$ cat src/rtl/nogtx_tx_pkg.sv
// Shared definitions for the no-GTX transmit serializer: mode encodings,
// idle word default and PRBS7 generator helpers.
package nogtx_tx_pkg;

  typedef enum logic [1:0] {
    MODE_DATA  = 2'd0,
    MODE_IDLE  = 2'd1,
    MODE_CNT   = 2'd2,
    MODE_PRBS7 = 2'd3
  } tx_mode_e;

  localparam logic [7:0] IDLE_WORD_DEFAULT = 8'h3C;

  // x^7 + x^6 + 1: feedback is the XOR of the two oldest state bits
  localparam logic [6:0] PRBS7_SEED   = 7'h7F;
  localparam int         PRBS7_TAP_HI = 6;
  localparam int         PRBS7_TAP_LO = 5;

  function automatic logic [6:0] prbs7_step(input logic [6:0] s);
    return {s[5:0], s[PRBS7_TAP_HI] ^ s[PRBS7_TAP_LO]};
  endfunction

  function automatic logic [6:0] prbs7_advance(input logic [6:0] s, input int unsigned n);
    logic [6:0] st;
    st = s;
    for (int i = 0; i < 16; i++) begin
      if (i < n) st = prbs7_step(st);
    end
    return st;
  endfunction

  // The first generated bit lands in bit 0 so it is shifted out first
  function automatic logic [7:0] prbs7_byte(input logic [6:0] s);
    logic [6:0] st;
    logic [7:0] b;
    st = s;
    b  = 8'h00;
    for (int i = 0; i < 8; i++) begin
      st   = prbs7_step(st);
      b[i] = st[0];
    end
    return b;
  endfunction

endpackage

$ cat src/rtl/nogtx_tx_fifo.sv
// Small word FIFO feeding the serializer; full/empty are registered so the
// upstream ready never depends combinationally on the pop side.
module nogtx_tx_fifo #(
  parameter int DEPTH = 4,
  parameter int WIDTH = 8
) (
  input  logic             clk320,
  input  logic             rstn,
  input  logic             push,
  input  logic [WIDTH-1:0] push_data,
  input  logic             pop,
  output logic [WIDTH-1:0] pop_data,
  output logic             full,
  output logic             empty
);

  localparam int AW = (DEPTH > 1) ? $clog2(DEPTH) : 1;
  localparam int CW = AW + 1;
  localparam logic [CW-1:0] FULL_COUNT = CW'(DEPTH);

  logic [WIDTH-1:0] mem [DEPTH];
  logic [AW-1:0]    wr_ptr;
  logic [AW-1:0]    rd_ptr;
  logic [CW-1:0]    count;
  logic [CW-1:0]    count_next;
  logic             push_ok;
  logic             pop_ok;

  assign push_ok  = push && !full;
  assign pop_ok   = pop && !empty;
  assign pop_data = mem[rd_ptr];

  always_comb begin
    count_next = count;
    if (push_ok && !pop_ok)      count_next = count + 1'b1;
    else if (!push_ok && pop_ok) count_next = count - 1'b1;
  end

  always_ff @(posedge clk320) begin
    if (push_ok) mem[wr_ptr] <= push_data;
  end

  // Pointers wrap naturally because DEPTH is a power of two
  always_ff @(posedge clk320 or negedge rstn) begin
    if (!rstn) begin
      wr_ptr <= '0;
      rd_ptr <= '0;
      count  <= '0;
      full   <= 1'b0;
      empty  <= 1'b1;
    end else begin
      if (push_ok) wr_ptr <= wr_ptr + 1'b1;
      if (pop_ok)  rd_ptr <= rd_ptr + 1'b1;
      count <= count_next;
      full  <= (count_next == FULL_COUNT);
      empty <= (count_next == '0);
    end
  end

endmodule

$ cat src/rtl/nogtx_data_serializer.sv
// Byte-to-serial transmitter for the 320 Mbps no-GTX link: LSB-first shift-out
// of FIFO data, idle, counter or PRBS7 words with polarity and bit delay.
module nogtx_data_serializer
  import nogtx_tx_pkg::*;
#(
  parameter int         FIFO_DEPTH = 4,
  parameter logic [7:0] IDLE_WORD  = IDLE_WORD_DEFAULT
) (
  input  logic        clk320,
  input  logic        rstn,
  input  logic        enable,
  input  logic [1:0]  mode,
  input  logic        polarity,
  input  logic [3:0]  bit_latency,
  input  logic [7:0]  din,
  input  logic        din_valid,
  output logic        din_ready,
  output logic        sout,
  output logic        frame_start,
  output logic [15:0] idle_count
);

  logic [2:0]  bit_cnt;
  logic        load_edge;
  logic [7:0]  shreg;
  logic [7:0]  next_word;
  logic [7:0]  cnt8;
  logic [6:0]  lfsr;
  logic        disabled_word;
  logic        serial_bit;
  logic [14:0] history;
  logic [15:0] idle_cnt;
  logic        fifo_pop;
  logic [7:0]  fifo_dout;
  logic        fifo_full;
  logic        fifo_empty;

  assign load_edge   = (bit_cnt == 3'd7);
  assign fifo_pop    = load_edge && enable && (mode == MODE_DATA);
  assign din_ready   = !fifo_full;
  assign frame_start = rstn && (bit_cnt == 3'd0);
  assign serial_bit  = disabled_word ? 1'b0 : (shreg[0] ^ polarity);
  assign idle_count  = idle_cnt;

  nogtx_tx_fifo #(
    .DEPTH (FIFO_DEPTH),
    .WIDTH (8)
  ) u_fifo (
    .clk320    (clk320),
    .rstn      (rstn),
    .push      (din_valid),
    .push_data (din),
    .pop       (fifo_pop),
    .pop_data  (fifo_dout),
    .full      (fifo_full),
    .empty     (fifo_empty)
  );

  always_comb begin
    next_word = 8'h00;
    if (enable) begin
      case (tx_mode_e'(mode))
        MODE_DATA:  next_word = fifo_empty ? IDLE_WORD : fifo_dout;
        MODE_IDLE:  next_word = IDLE_WORD;
        MODE_CNT:   next_word = cnt8;
        MODE_PRBS7: next_word = prbs7_byte(lfsr);
        default:    next_word = 8'h00;
      endcase
    end
  end

  // Word framing: a new word enters at the end of bit 7, otherwise shift right
  always_ff @(posedge clk320 or negedge rstn) begin
    if (!rstn) begin
      bit_cnt       <= 3'd0;
      shreg         <= 8'h00;
      disabled_word <= 1'b0;
      cnt8          <= 8'h00;
      lfsr          <= PRBS7_SEED;
      idle_cnt      <= 16'h0000;
    end else begin
      bit_cnt <= bit_cnt + 3'd1;
      if (load_edge) begin
        shreg         <= next_word;
        disabled_word <= !enable;
        if (enable) begin
          case (tx_mode_e'(mode))
            MODE_DATA: begin
              if (fifo_empty && (idle_cnt != 16'hFFFF)) idle_cnt <= idle_cnt + 16'd1;
            end
            MODE_CNT:   cnt8 <= cnt8 + 8'd1;
            MODE_PRBS7: lfsr <= prbs7_advance(lfsr, 8);
            default: ;
          endcase
        end
      end else begin
        shreg <= {1'b0, shreg[7:1]};
      end
    end
  end

  // history[i] holds the serial bit from i+1 cycles ago
  always_ff @(posedge clk320 or negedge rstn) begin
    if (!rstn) begin
      history <= 15'h0000;
      sout    <= 1'b0;
    end else begin
      history <= {history[13:0], serial_bit};
      sout    <= (bit_latency == 4'd0) ? serial_bit : history[bit_latency - 4'd1];
    end
  end

endmodule
$ cat config.mk
export PLATFORM = ihp-sg13g2
export DESIGN_NAME = nogtx_data_serializer
export DESIGN_NICKNAME = d
export VERILOG_FILES = /design/src/rtl/nogtx_tx_pkg.sv /design/src/rtl/nogtx_tx_fifo.sv /design/src/rtl/nogtx_data_serializer.sv
export SDC_FILE = /design/constraint.sdc
export NUM_CORES = 1
export LEC_CHECK = 0
export BUFFER_PORTS_ARGS = -buffer_cell sg13g2_buf_2
export CORE_MARGIN = 20
export CORE_UTILIZATION = 40
export CTS_CLUSTER_SIZE = 4
export DETAILED_ROUTE_END_ITERATION = 12
export RECOVER_POWER = 100
export SYNTH_ARGS = -nofsm -noshare
export SYNTH_HDL_FRONTEND = slang
export SYNTH_HIERARCHICAL = 1
export SYNTH_SLANG_ARGS = --single-unit
export TNS_END_PERCENT = 1
$ cat constraint.sdc
create_clock -name clk320 -period 1.8 [get_ports clk320]
set_input_delay 0.18 -clock clk320 [delete_from_list [all_inputs] [get_ports clk320]]
set_output_delay 0.18 -clock clk320 [all_outputs]
set_load 0.01 [all_outputs]
; Word-level counts from Yosys, hierarchy flattened
; Memories as Yosys holds them, arrays and structs flattened.
; Index checks and enable logic that the tools add are counted.
[word_totals]
reg_bits = 68
ramBits = 32
out_inout_bits = 19
word_cells = 70
mem_count = 1
[memory_table]
columns = name, words, word_bits, read_ports, rd_ports_with_merged_regs, wr, line_no
row1 = u_fifo.mem, 4, 8, 1, 0, 1, nogtx_tx_fifo.sv:21  ; logic [WIDTH-1:0] mem [DEPTH];
[classes]
n_addsub = 8
n_lt_le_gt_ge = 1
eq_ne = 6
muxes = 12
n_bitwise = 9
reduce_logical = 20
[ops]
columns = cell, n
row1 = 8-bit case mux with 4 select lines, 1
row2 = 8-bit 2-to-1 mux, 3
row3 = 16-bit by 1-bit adder with 16-bit output (second input constant), 1
row4 = 16-bit inequality test (second input constant), 1
row5 = 1-bit bitwise XOR, 9
row6 = 8-bit by 1-bit adder with 8-bit output (second input constant), 1
row7 = 1-bit logical AND, 8
row8 = 3-bit by 1-bit adder with 3-bit output (second input constant), 2
row9 = 3-bit == test (second input constant), 2
row10 = 3-bit zero test, 2
row11 = 3-bit 2-to-1 mux, 2
row12 = 3-bit AND reduction, 2
row13 = 1-bit zero test, 5
row14 = 4-bit by 5-bit less-than comparator with 1-bit output (second input constant), 1
row15 = 1-bit 2-to-1 mux, 5
row16 = 2-bit by 1-bit adder with 2-bit output (second input constant), 2
row17 = 1-bit binary-select mux with 4-bit select, 1
row18 = 2-bit == test (second input constant), 2
row19 = 4-bit zero test, 1
row20 = 4-bit AND reduction, 1
row21 = 4-bit by 1-bit subtractor with 4-bit output (second input constant), 1
row22 = 3-bit by 1-bit subtractor with 3-bit output (second input constant), 1
row23 = 2-bit by 1-bit == test with 1-bit output (second input constant), 1
row24 = 2-bit zero test, 1

; Depth between registers and ports, before layout
; Gate-level depths: netlist of run 1.
[logic_depth]
ltp_word = 8
mapped_depth = 7
mapped_depth_nobuf = 6

; By module
; The synthesis of run 1 kept the hierarchy.
[by_module_without_submodules]
columns = mod, n_inst, cells_each, area_each_um2, seq_area_each_um2
row1 = nogtx_data_serializer, 1, 248, 4974.9, 2890.3
row2 = nogtx_tx_fifo, 1, 122, 3325.8, 2008.5

; Worst setup path before layout of run 1
; No wires, ideal clock.
[synth_path]
kind = register to register
startpoint = register bit_cnt[0]
endpoint = register u_fifo.count[1]
setup_time_ns = 0.124
t_arrival_ns = 1.003
required_time_ns = 1.676
slack_ns = 0.673
stages_incl_launch_ff = 8
period_less_slack_ns = 1.127
cell_sequence = dfrbpq_1 and4_1 buf_8 and2_1 and2_1 nand2_1 o21ai_1 xor2_1
[synth_via]
elab_chain_len = 7
elab_cells_between_ends = 9
[synth_rtl]
columns = item, line_no
row1 = start: declaration, nogtx_data_serializer.sv:23  ; logic [2:0] bit_cnt;
row2 = start signal: assignment, nogtx_data_serializer.sv:82  ; bit_cnt <= bit_cnt + 3'd1;
row3 = 3-bit == test (*), nogtx_data_serializer.sv:38  ; assign load_edge = (bit_cnt == 3'd7);
row4 = 1-bit logical AND (*) (2 in a row), nogtx_data_serializer.sv:39  ; assign fifo_pop = load_edge && enable && (mode == MODE_DATA);
row5 = via fifo_pop, nogtx_data_serializer.sv:33  ; logic fifo_pop;
row6 = 1-bit logical AND (*), nogtx_tx_fifo.sv:30  ; assign pop_ok = pop && !empty;
row7 = 1-bit logical AND / 1-bit zero test (equally long branches), "nogtx_tx_fifo.sv:36, nogtx_tx_fifo.sv:35"
row8 = 3-bit 2-to-1 mux / 1-bit logical AND (equally long branches), "nogtx_tx_fifo.sv:36, nogtx_tx_fifo.sv:35"
row9 = 3-bit 2-to-1 mux (*), nogtx_tx_fifo.sv:35  ; if (push_ok && !pop_ok) count_next = count + 1'b1;
row10 = via u_fifo.count_next[1], nogtx_tx_fifo.sv:25  ; logic [CW-1:0] count_next;
row11 = end signal: assignment, nogtx_tx_fifo.sv:54  ; count <= count_next;
row12 = end: declaration, nogtx_tx_fifo.sv:24  ; logic [CW-1:0] count;
; Mark *: on every way through the listed nets, which the timed path passes. The rest lies on a longest branch.
; A chain may end at the register's enable or synchronous reset.

; Final worst setup path of run 1
[layout_path]
startpoint = register u_fifo.full
endpoint = memory u_fifo.mem[3][1]
[layout_via]
elab_chain_len = 4
[layout_rtl]
columns = item, line_no
row1 = start: declaration, nogtx_tx_fifo.sv:13  ; output logic full,
row2 = start signal: assignment, nogtx_tx_fifo.sv:55  ; full <= (count_next == FULL_COUNT);
row3 = 1-bit zero test, nogtx_tx_fifo.sv:29  ; assign push_ok = push && !full;
row4 = 1-bit logical AND, nogtx_tx_fifo.sv:29
row5 = 1-bit 2-to-1 mux, nogtx_tx_fifo.sv:40  ; if (push_ok) mem[wr_ptr] <= push_data;
row6 = 1-bit 2-to-1 mux (implied by the code), nogtx_tx_fifo.sv:40
row7 = end: declaration, nogtx_tx_fifo.sv:21
; No other way between the ends.

==> results of run 1 <==
cell usage in the layout (no fill, tap or decap), drive strengths merged:
cell and count:
a21o 4, a21oi 13, a221oi 1, a22oi 6
and2 9, and3 2, and4 7, buf 75
dfrbpq 100, inv 26, mux2 48, mux4 8
nand2 19, nand2b 10, nand3 10, nand4 15
nor2 19, nor2b 2, nor3 7, nor4 7
o21ai 13, or2 5, or3 2, or4 1
tiehi 32, xnor2 24, xor2 13
layer usage:
metal | vias to the layer above | GRT usage | wire length, um
Metal5 | - | 0 | 0
Metal4 | 0 | 0 | 141
Metal3 | 22 | 0.0878 | 5790
Metal2 | 1311 | 0.131 | 6720
Metal1 | 1588 | - | -
cell type report:
class / instances / share of cell area
sequential: 100 / 0.509
multi-input combinational: 245 / 0.328
clock buffer: 17 / 0.0778
timing repair buffer: 58 / 0.0469
tie: 32 / 0.0241
inverter: 14 / 0.00791
clock inverter: 12 / 0.00678
worst max-delay path by stage:
| stage | start | end | slack, ns | cells past startpoint |
|---|---|---|---|---|
| floorplan | bit_cnt[0] | u_fifo/count[1] | 0.67 | 7 |
| finish | u_fifo/full | u_fifo/mem[3][1] | 0.34 | 4 |
| detailed placement | enable | idle_count[8] | 0.47 | 6 |
| CTS | bit_cnt[0] | idle_count[8] | 0.47 | 5 |
| global placement | enable | idle_count[8] | 0.47 | 6 |
| global route | u_fifo/full | u_fifo/mem[3][1] | 0.21 | 4 |
worst reg2reg max path, delay by kind of cell, from the launching register on:
kind | cells | stage delay, ns
simple gates | 3 | 0.89
mux | 1 | 0.27
flops | 1 | 0.18
registers in the layout (all words and copies together) (netlist names):
name / cells
history: 15
idle_count: 16
u_fifo/count: 3
cnt8: 8
u_fifo/wr_ptr: 2
lfsr: 7
u_fifo/rd_ptr: 2
u_fifo/mem: 32
bit_cnt: 3
shreg: 8
sout: 1
u_fifo/empty: 1
u_fifo/full: 1
disabled_word: 1
cell families after synthesis:
logic type | Yosys count
AND/OR/NAND/NOR | 115
flip-flops | 100
multiplexers | 56
AO/OA/AOI/OAI | 37
XOR/XNOR | 37
buffers and inverters | 24
other | 1
metrics by stage:
step,cells,cell area (sq um),total power [W]
after floorplan,401,8530,0.00481
after global routing,478,9630,0.00734
final,478,9630,0.00707
after detailed placement,449,8920,0.00511
after global placement,449,8920,0.00507
after CTS,478,9730,0.00715
power groups by stage:
stage,logic [W],registers [W],clock network [W]
2_1_floorplan,0.000853,0.00396,0
3_3_place_gp,0.00102,0.00405,0
3_5_place_dp,0.00104,0.00408,0
4_1_cts,0.00105,0.00405,0.00205
5_1_grt,0.00113,0.00408,0.00213
6_report,0.00103,0.00404,0.00201
==> summary.txt, run 1 <==
Route
  – Final wirelength: 12,600 um
  – DRC viols: 0
  – Total via count in the routed design: 2,921
  – TritonRoute pass-1 iters: 4
  – DR iter-0 viols: 101
  – Via density per instance: 6.11
  – Wire per inst: 26.5 um
  – Antenna viol nets, final: 0

GRT
  – All-Layer GR Usage: 0.0534
  – Initial antenna violation count: 0
  – First-pass GRT wire length: 20,700 um
  – Vias in the first global route: 3,256
  – Largest net degree at the start of global routing: 17
  – Total congestion overflow: 0

Worst setup path
  – WP buf/inv: 0
  – Setup crit end kind: flip-flop
  – Peak fanout along the critical path: 8
  – Arrival time worst endpoint: 1.63 ns
  – Reg2reg start: u_fifo/full
  – Reg2Reg Capture Point: u_fifo/mem[3][1]
  – Nature of the critical path startpoint: flip-flop
  – R2R Setup Slk: 0.34 ns
  – Kind of critical path: reg2reg
  – CP max-delay cell: nor2_1
  – Delay-heaviest family, CP: simple AND/OR/NAND/NOR gates
  – Slowest stage delay, CP: 0.48 ns
  – CP Cell Sequence: nor2b_1 > nand2_1 > nor2_1 > mux2_1
  – Worst EP required: 1.97 ns
  – R2R depth: 4

STA
  – Setup TNS: 0 ns
  – Tmin final: 1.46 ns
  – Worst Tran Pin Value: 0.862 ns
  – Slew HR: 0.656
  – Final setup violation count: 0
  – Post-route setup slack: 0.336 ns
  – Final Cycle Share: 0.813
  – Hold Fails Final Rpt: 0
  – Max Clock Freq: 0.683 GHz
  – WHS: 0.0830 ns
  – RSZ-0062 raised after global routing: false
  – Clk_skew: 0.00440 ns
  – Max-slew violations: 0
  – Max-fanout violation count: 1

Synthesis
  – Top_reg_cell synth: dfrbpq_1
  – Mapped cell area: 8300 sq um
  – Post-synth cell types: 35
  – Ranking of synthesized cells by area: dfrbpq_1 59%, mux2_1 10%, xnor2_1 4.2%
  – Synth Instances: 370
  – Syn Area/Cell: 22.4 sq um
  – Synth Register Bits: 100
  – Synth cell count leaders: 100 x dfrbpq_1, 48 x mux2_1, 24 x xnor2_1
  – Synth area leader: dfrbpq_1
  – Xor/xnor share of the synthesized area: 0.0647
  – Synthesis Warnings: 4
  – Largest family of logic cells by synthesized area: multiplexers
  – Post-synth top area share: 0.590
  – Post-synthesis sequential area ratio: 0.590
  – Compound-Gate Fraction of Synth Area: 0.0441
  – Most common cell in the netlist: dfrbpq_1
  – Multiplexer area fraction after synthesis: 0.142
  – Area share of and/or/nand/nor cells after synthesis: 0.138

Clock network
  – Max H-tree Level: 4
  – Post_cts resized: 0
  – Hold bufs inserted after CTS: 0
  – Clk Latency, worst-skew pair: 0.29 ns
  – Reg clk slew, reported paths: 0.03 ns
  – Clk sinks: 100
  – Clock Tree Root: buf_8
  – CTS tree: done
  – Max Buffers Root-to-Sink: 2
  – Post-CTS Setup Bufs: 0
  – Total CTS buffers: 17

Die
  – Row count: 37
  – Overall die width: 184 um
  – Die ar.: 33,900 sq um
  – Die H: 184 um
  – I/O Pins: 38
  – Starting Density: 0.414
  – Core ar.: 20,100 sq um
  – Tap cells: 0

Placed design
  – HPWL after detailed placement: 9530 um
  – I/O Buffers: 37
  – Dpl ws: 0.466 ns
  – Gpl congestion: 0.484

Layout
  – Multi-input logic area: 3160 sq um
  – Register area: 4900 sq um
  – Synth-to-layout area growth: 16.0%
  – Final nets: 487
  – # fillers: 1,113
  – Diode count: 0
  – Share of cells above drive strength 1: 0.0732
  – Core Util, Final: 0.480

Job
  – Max-cap violation count: 0

Status
  – Outcome: complete, but fails checks
  – Failing checks: max-fanout violations

Hold path
  – Min-Delay Path Class: in2reg
  – Hold Path Sink: sout
  – Worst Hold Depth: 3
  – Worst Hold Launch: bit_latency[3]

Power and ir drop
  – Comb pwr share: 0.145
  – P_int: 0.00576 W
  – Switching power: 0.00131 W
  – Sw frac: 0.185
  – Reg power frac: 0.571
  – Worst VDD drop: 9.72 mV
  – Pwr Density: 734 nW/um^2
  – Leakage power: 714 nW
  – Clock network fraction of total power: 0.284
No activity file was read; power rests on OpenSTA's default activity.
==> run 2, diff against run 1 <==
==> constraint.sdc (replaced) <==
create_clock -name clk320 -period 1.3 [get_ports clk320]
set_input_delay 0.13 -clock clk320 [delete_from_list [all_inputs] [get_ports clk320]]
set_output_delay 0.13 -clock clk320 [all_outputs]
set_load 0.01 [all_outputs]
==> run 2 against run 1 <==
  * The run still ends with max-fanout violations unresolved
  * Die area unchanged
  * Maximum frequency increased by 20%
  * Utilization increased by 0.93 points
  * Global-route usage about the same
  * Non-clock buffer count increased by 21
  * Cell count increased by 4.4%
  * Combinational power increased by 39%
  * Register-to-register slack got worse by 0.26 ns
  * Sequential power increased by 39%
  * Critical path type unchanged
  * Final area increased by 1.9%
==> summary.txt, run 2 (synthesis results as in run 1) <==
Die
  – Starting Density: 0.414 (unchanged)
  – Overall die width: 184 um (unchanged)
  – I/O Pins: 38 (unchanged)
  – Core ar.: 20,100 sq um (unchanged)
  – Tap cells: 0 (unchanged)
  – Row count: 37 (unchanged)
  – Die H: 184 um (unchanged)
  – Die ar.: 33,900 sq um (unchanged)

Layout
  – # fillers: 1,124 (+0.99%)
  – Most common cell after layout, fill and taps aside: dfrbpq_1
  – Flip-flop count of the largest register after layout: 32 (unchanged)
  – Commonest cells after routing, fill and taps aside: 100 x dfrbpq_1, 60 x buf_1, 48 x mux2_1
  – Final nets: 508 (+4.3%)
  – Reg with most FFs: u_fifo/mem
  – Synth-to-layout area growth: 18.3%
  – Share of cells above drive strength 1: 0.0842 (+0.0109)
  – Diode count: 0 (unchanged)

STA
  – Max-fanout violation count: 1 (unchanged)
  – Final setup violation count: 0 (unchanged)
  – Final Cycle Share: 0.941 (+0.128)
  – Max-slew violations: 0 (unchanged)
  – Post-route setup slack: 0.0769 ns (-0.259 ns)
  – WHS: 0.0176 ns (-0.0654 ns)
  – Hold Fails Final Rpt: 0 (unchanged)
  – Worst Tran Pin Value: 0.275 ns (-0.587 ns)
  – Tmin final: 1.22 ns (-0.241 ns)
  – Setup TNS: 0 ns (unchanged)
  – Clk_skew: 0.00388 ns (-0.000522 ns)
  – Slew HR: 0.890 (+0.234)
  – RSZ-0062 raised after global routing: false
  – Max Clock Freq: 0.818 GHz (+20%)

GRT
  – Metal2 Resource Use GR: 0.129 (-0.00134)
  – Gr busiest metal: Metal2
  – Largest net degree at the start of global routing: 17 (unchanged)
  – Metal4 Use GR: 0.000938 (+0.000938)
  – Vias in the first global route: 3,256 (unchanged)
  – All-Layer GR Usage: 0.0537 (+0.000321)
  – GR Util Metal3: 0.0892 (+0.00144)
  – Initial antenna violation count: 0 (unchanged)
  – First-pass GRT wire length: 21,000 um (+1.8%)
  – Total congestion overflow: 0 (unchanged)

Worst setup path
  – Crit. Startpoint: bit_cnt[2]
  – Cell depth of the worst setup path: 6 (+2)
  – Slowest stage delay, CP: 0.25 ns (-0.23 ns)
  – CP most frequent cell: and2_1
  – CP Cell Sequence: and4_2 > and2_1 > and2_1 > nand2_1 > o21ai_1 > a21o_1
  – Delay-heaviest family, CP: simple AND/OR/NAND/NOR gates
  – Nature of the critical path startpoint: flip-flop
  – Reg2reg start: bit_cnt[2]
  – Setup crit end kind: flip-flop
  – Kind of critical path: reg2reg
  – CP max-delay cell: and4_2
  – Arrival time worst endpoint: 1.40 ns (-0.23 ns)
  – Peak fanout along the critical path: 7 (-1)
  – Worst EP required: 1.47 ns (-0.50 ns)
  – R2R depth: 6 (+2)
  – WP buf/inv: 0 (unchanged)

Hold path
  – Worst Hold Depth: 3 (unchanged)
  – Min-Delay Path Class: in2reg
  – Worst Hold Launch: bit_latency[3]

Route
  – Wire per inst: 25.7 um (-2.7%)
  – Total via count in the routed design: 3,031 (+3.8%)
  – Antenna viol nets, final: 0 (unchanged)
  – Via density per instance: 6.07 (-0.60%)
  – Final wirelength: 12,800 um (+1.6%)
  – DR iter-0 viols: 120 (+19%)
  – DRC viols: 0 (unchanged)
  – TritonRoute pass-1 iters: 4 (unchanged)

Clock network
  – CTS tree: done
  – Hold bufs inserted after CTS: 0 (unchanged)
  – Max Buffers Root-to-Sink: 2 (unchanged)
  – Reg clk slew, reported paths: 0.03 ns (about the same)
  – Max H-tree Level: 4 (unchanged)
  – Clock Tree Root: buf_8
  – Clk sinks: 100 (unchanged)
  – Clk Latency, worst-skew pair: 0.29 ns (about the same)
  – Total CTS buffers: 17 (unchanged)

Placed design
  – Dpl ws: 0.0754 ns (-0.390 ns)
  – Gpl congestion: 0.487 (+0.70%)
  – I/O Buffers: 37 (unchanged)
  – HPWL after detailed placement: 9630 um (+1.0%)

Status
  – Failing checks: max-fanout violations
  – Outcome: complete, but fails checks

Power and ir drop
  – Leakage power: 701 nW (-1.9%)
  – Pwr Density: 1000 nW/um^2 (+36%)
  – Worst VDD drop: 7.68 mV (-21%)

Job
  – Max-cap violation count: 0 (unchanged)
[run 2: cell count changes in the layout (fill, tap and decap cells not counted), sizes merged]
cell  before  now
buf       75   96
[run 2: area by class of cell]
cell class,instances,area (sq um),area share
flip-flops and latches,100,4900,0.499
clock buffers,17,749,0.0763
inverters,14,76.2,0.00776
multi-input cells,245,3190,0.325
repair buffers,79,608,0.0619
clock inverters,12,65.3,0.00665
tie cells,32,232,0.0237
[run 2: power breakdown]
group | internal [W] | total, W | switching, W
logic | 0.000897 | 0.00143 | 0.000537
clock network | 0.00187 | 0.00278 | 0.000908
registers | 0.00522 | 0.00560 | 0.000382
total | 0.00799 | 0.00981 | 0.00183
[run 2: routing by layer]
| layer | part of all wire | wire length, um |
|---|---|---|
| Metal4 | 0.011 | 142 |
| Metal3 | 0.45 | 5820 |
| Metal5 | 0 | 0 |
| Metal2 | 0.54 | 6890 |
[run 2: stage by stage]
stage          total power (W)  instance area, sq um   util  cells
2_1_floorplan          0.00667                  8530      -    401
3_3_place_gp           0.00707                  9080  0.452    468
3_5_place_dp           0.00711                  9080  0.452    468
4_1_cts                0.00992                  9900  0.493    497
5_1_grt                 0.0102                  9820  0.489    499
6_report               0.00981                  9820  0.489    499
[run 2: worst paths after layout]
path	endpoint	slack [ns]
max reg2reg	u_fifo/full	0.08
min in group asynchronous	lfsr[4]	0.19
max in group asynchronous	idle_count[0]	0.53
min reg2reg	history[3]	0.20
min	sout	0.02
max	u_fifo/full	0.08
[run 2: tightest hold or removal path: stages]
cell and delay (ns):
buf_2 0.06, nand3_1 0.04, o21ai_1 0.05
[run 2: what timing repair did]
item | CTS | global route
endpoints found under the hold margin | 0 | 0
setup buffers | 0 | 2
endpoints found under the setup margin | 0 | 5
gates resized for setup | 0 | 1
==> run 3, diff against run 2 <==
--- a/config.mk
+++ b/config.mk
@@ -11,6 +11,7 @@
 export CTS_CLUSTER_SIZE = 4
 export DETAILED_ROUTE_END_ITERATION = 12
 export RECOVER_POWER = 100
+export REMOVE_ABC_BUFFERS = 1
 export SYNTH_ARGS = -nofsm -noshare
 export SYNTH_HDL_FRONTEND = slang
 export SYNTH_HIERARCHICAL = 1
==> run 3 against run 2 <==
  * The flow still finishes with violations (max-fanout violations)
  * Final area about the same
  * Worst hold slack better by 0.017 ns
  * Utilization about the same
  * First-iteration DRC count up 44%
  * Non-clock buffer count down 8
  * Flip-flop and latch count unchanged
  * Sequential power down 0.7%
  * Register-to-register slack about the same
  * Sequential share of layout area about the same
  * Cell count down 1.6%
  * Clock skew down 0.00062 ns
  * Clock-buffer cell count unchanged
  * Critical path type unchanged
  * Critical endpoint is now cnt8[1]
  * Largest cell class unchanged
==> summary.txt, run 3 (synthesis results as in run 1) <==
Worst setup path
  – WP buf/inv: 1 (+1)
  – Crit. Startpoint: bit_cnt[0]
  – Arrival time worst endpoint: 1.39 ns (about the same)
  – CP Cell Sequence: nand4_1 > buf_1 > nor2_1 > nand2_1 > xnor2_1
  – Kind of critical path: reg2reg
  – R2R Setup Slk: 0.08 ns (about the same)
  – Cell depth of the worst setup path: 5 (-1)
  – R2R depth: 5 (-1)
  – Nature of the critical path startpoint: flip-flop
  – Slowest stage delay, CP: 0.25 ns (about the same)
  – Setup crit end kind: flip-flop
  – CP max-delay cell: dfrbpq_1
  – Reg2reg start: bit_cnt[0]
  – Worst EP required: 1.47 ns (about the same)
  – Delay-heaviest family, CP: simple AND/OR/NAND/NOR gates
  – Peak fanout along the critical path: 7 (unchanged)

STA
  – RSZ-0062 raised after global routing: true
  – Slew HR: 0.869 (-0.0218)
  – Max-slew violations: 0 (unchanged)
  – Final setup violation count: 0 (unchanged)
  – Max Clock Freq: 0.823 GHz (+0.63%)
  – Hold Fails Final Rpt: 0 (unchanged)
  – Worst Tran Pin Value: 0.330 ns (+0.0546 ns)
  – Max-fanout violation count: 1 (unchanged)
  – Clk_skew: 0.00326 ns (-0.000619 ns)
  – Final Cycle Share: 0.935 (-0.00589)
  – Tmin final: 1.22 ns (-0.00766 ns)
  – WHS: 0.0349 ns (+0.0173 ns)

Die
  – Row count: 37 (unchanged)
  – Overall die width: 184 um (unchanged)
  – Die ar.: 33,900 sq um (unchanged)
  – I/O Pins: 38 (unchanged)
  – Starting Density: 0.414 (unchanged)
  – Die H: 184 um (unchanged)
  – Core ar.: 20,100 sq um (unchanged)
  – Tap cells: 0 (unchanged)

Clock network
  – CTS tree: done
  – Max Buffers Root-to-Sink: 2 (unchanged)
  – Clk Latency, worst-skew pair: 0.30 ns (about the same)
  – Reg clk slew, reported paths: 0.03 ns (about the same)
  – Clock Tree Root: buf_8
  – Clk sinks: 100 (unchanged)
  – Post-CTS Setup Bufs: 0 (unchanged)
  – Max H-tree Level: 4 (unchanged)
  – Total CTS buffers: 17 (unchanged)

Power and ir drop
  – Worst VDD drop: 8.10 mV (+5.5%)
  – Pwr Density: 1000 nW/um^2 (+0.12%)
  – Leakage power: 702 nW (+0.21%)

GRT
  – All-Layer GR Usage: 0.0537 (-0.0000584)
  – Total congestion overflow: 0 (unchanged)
  – Initial antenna violation count: 0 (unchanged)
  – Largest net degree at the start of global routing: 17 (unchanged)
  – First-pass GRT wire length: 20,500 um (-2.7%)
  – Vias in the first global route: 3,174 (-2.5%)

Route
  – TritonRoute pass-1 iters: 4 (unchanged)
  – Total via count in the routed design: 2,992 (-1.3%)
  – Via density per instance: 6.09 (+0.32%)
  – Antenna viol nets, final: 0 (unchanged)
  – Final wirelength: 12,700 um (-0.93%)
  – DRC viols: 0 (unchanged)
  – Wire per inst: 25.9 um (+0.69%)
  – DR iter-0 viols: 173 (+44%)

Layout
  – Final nets: 500 (-1.6%)
  – Reg with most FFs: u_fifo/mem
  – Share of cells above drive strength 1: 0.0998 (+0.0156)
  – Post-route cell area: 9810 sq um (about the same)
  – Most common cell after layout, fill and taps aside: dfrbpq_1
  – Synth-to-layout area growth: 18.2% (about the same)
  – Commonest cells after routing, fill and taps aside: 100 x dfrbpq_1, 48 x mux2_1, 47 x buf_1
  – Core Util, Final: 0.489 (about the same)
  – Diode count: 0 (unchanged)
  – Cell Count, Final, Fillers Out: 491 (-1.6%)
  – Flip-flop count of the largest register after layout: 32 (unchanged)

Placed design
  – Gpl congestion: 0.482 (-0.99%)
  – I/O Buffers: 37 (unchanged)
  – Post-placement cell area: 9050 sq um (-0.40%)
  – HPWL after detailed placement: 9600 um (-0.28%)
  – Placed cells: 461 (-1.5%)

Status
  – Failing checks: max-fanout violations
  – Outcome: complete, but fails checks

Hold path
  – Worst Hold Depth: 2 (-1)
  – Min-Delay Path Class: in2reg
  – Worst Hold Launch: enable

Job
  – Max-cap violation count: 0 (unchanged)
-- run 3: cell count changes in the layout (fill, tap and decap cells not counted), sizes merged --
cell / delta
buf: -9
dlygate4sd3: +1
-- run 3: area by class of cell --
cell class,count,area (sq um)
fillers,1128,10300
flip-flops and latches,100,4900
multi-input cells,245,3200
clock buffers,17,749
repair buffers,71,586
tie cells,32,232
inverters,14,76.2
clock inverters,12,65.3
-- run 3: worst paths after layout --
kind                            endpoint
min                        disabled_word
max in group asynchronous       shreg[7]
min reg2reg                  history[11]
max                              cnt8[1]
max reg2reg                      cnt8[1]
min in group asynchronous     history[3]
-- run 3: per-stage QoR --
stage               setup WS (ns)  setup TNS (ns)  power, W
finish                     0.0845               0   0.00982
global route             -0.00355        -0.00568    0.0102
CTS                        0.0547               0   0.00993
detailed placement         0.0724               0   0.00712
global placement            0.124               0   0.00707
floorplan                   0.162               0   0.00664
-- run 3: metal layers --
metal | global-route usage | wire [um] | vias to the layer above
Metal5 | 0 | 5 | -
Metal4 | 0 | 203 | 2
Metal3 | 0.0811 | 5370 | 47
Metal2 | 0.141 | 7150 | 1335
Metal1 | - | - | 1608
-- run 3: timing repair --
| item | 4_1_cts | 5_1_grt |
|---|---|---|
| hold buffers | 1 | 0 |
| hold endpoints to repair | 1 | 0 |
| endpoints found under the setup margin | 0 | 5 |
| resized for setup | 0 | 2 |
-- run 3: power by group --
group | internal, W | total [W] | switching [W]
Clock | 0.00187 | 0.00278 | 0.000909
Sequential | 0.00522 | 0.00556 | 0.000338
Combinational | 0.000919 | 0.00148 | 0.000565
Total | 0.00801 | 0.00982 | 0.00181
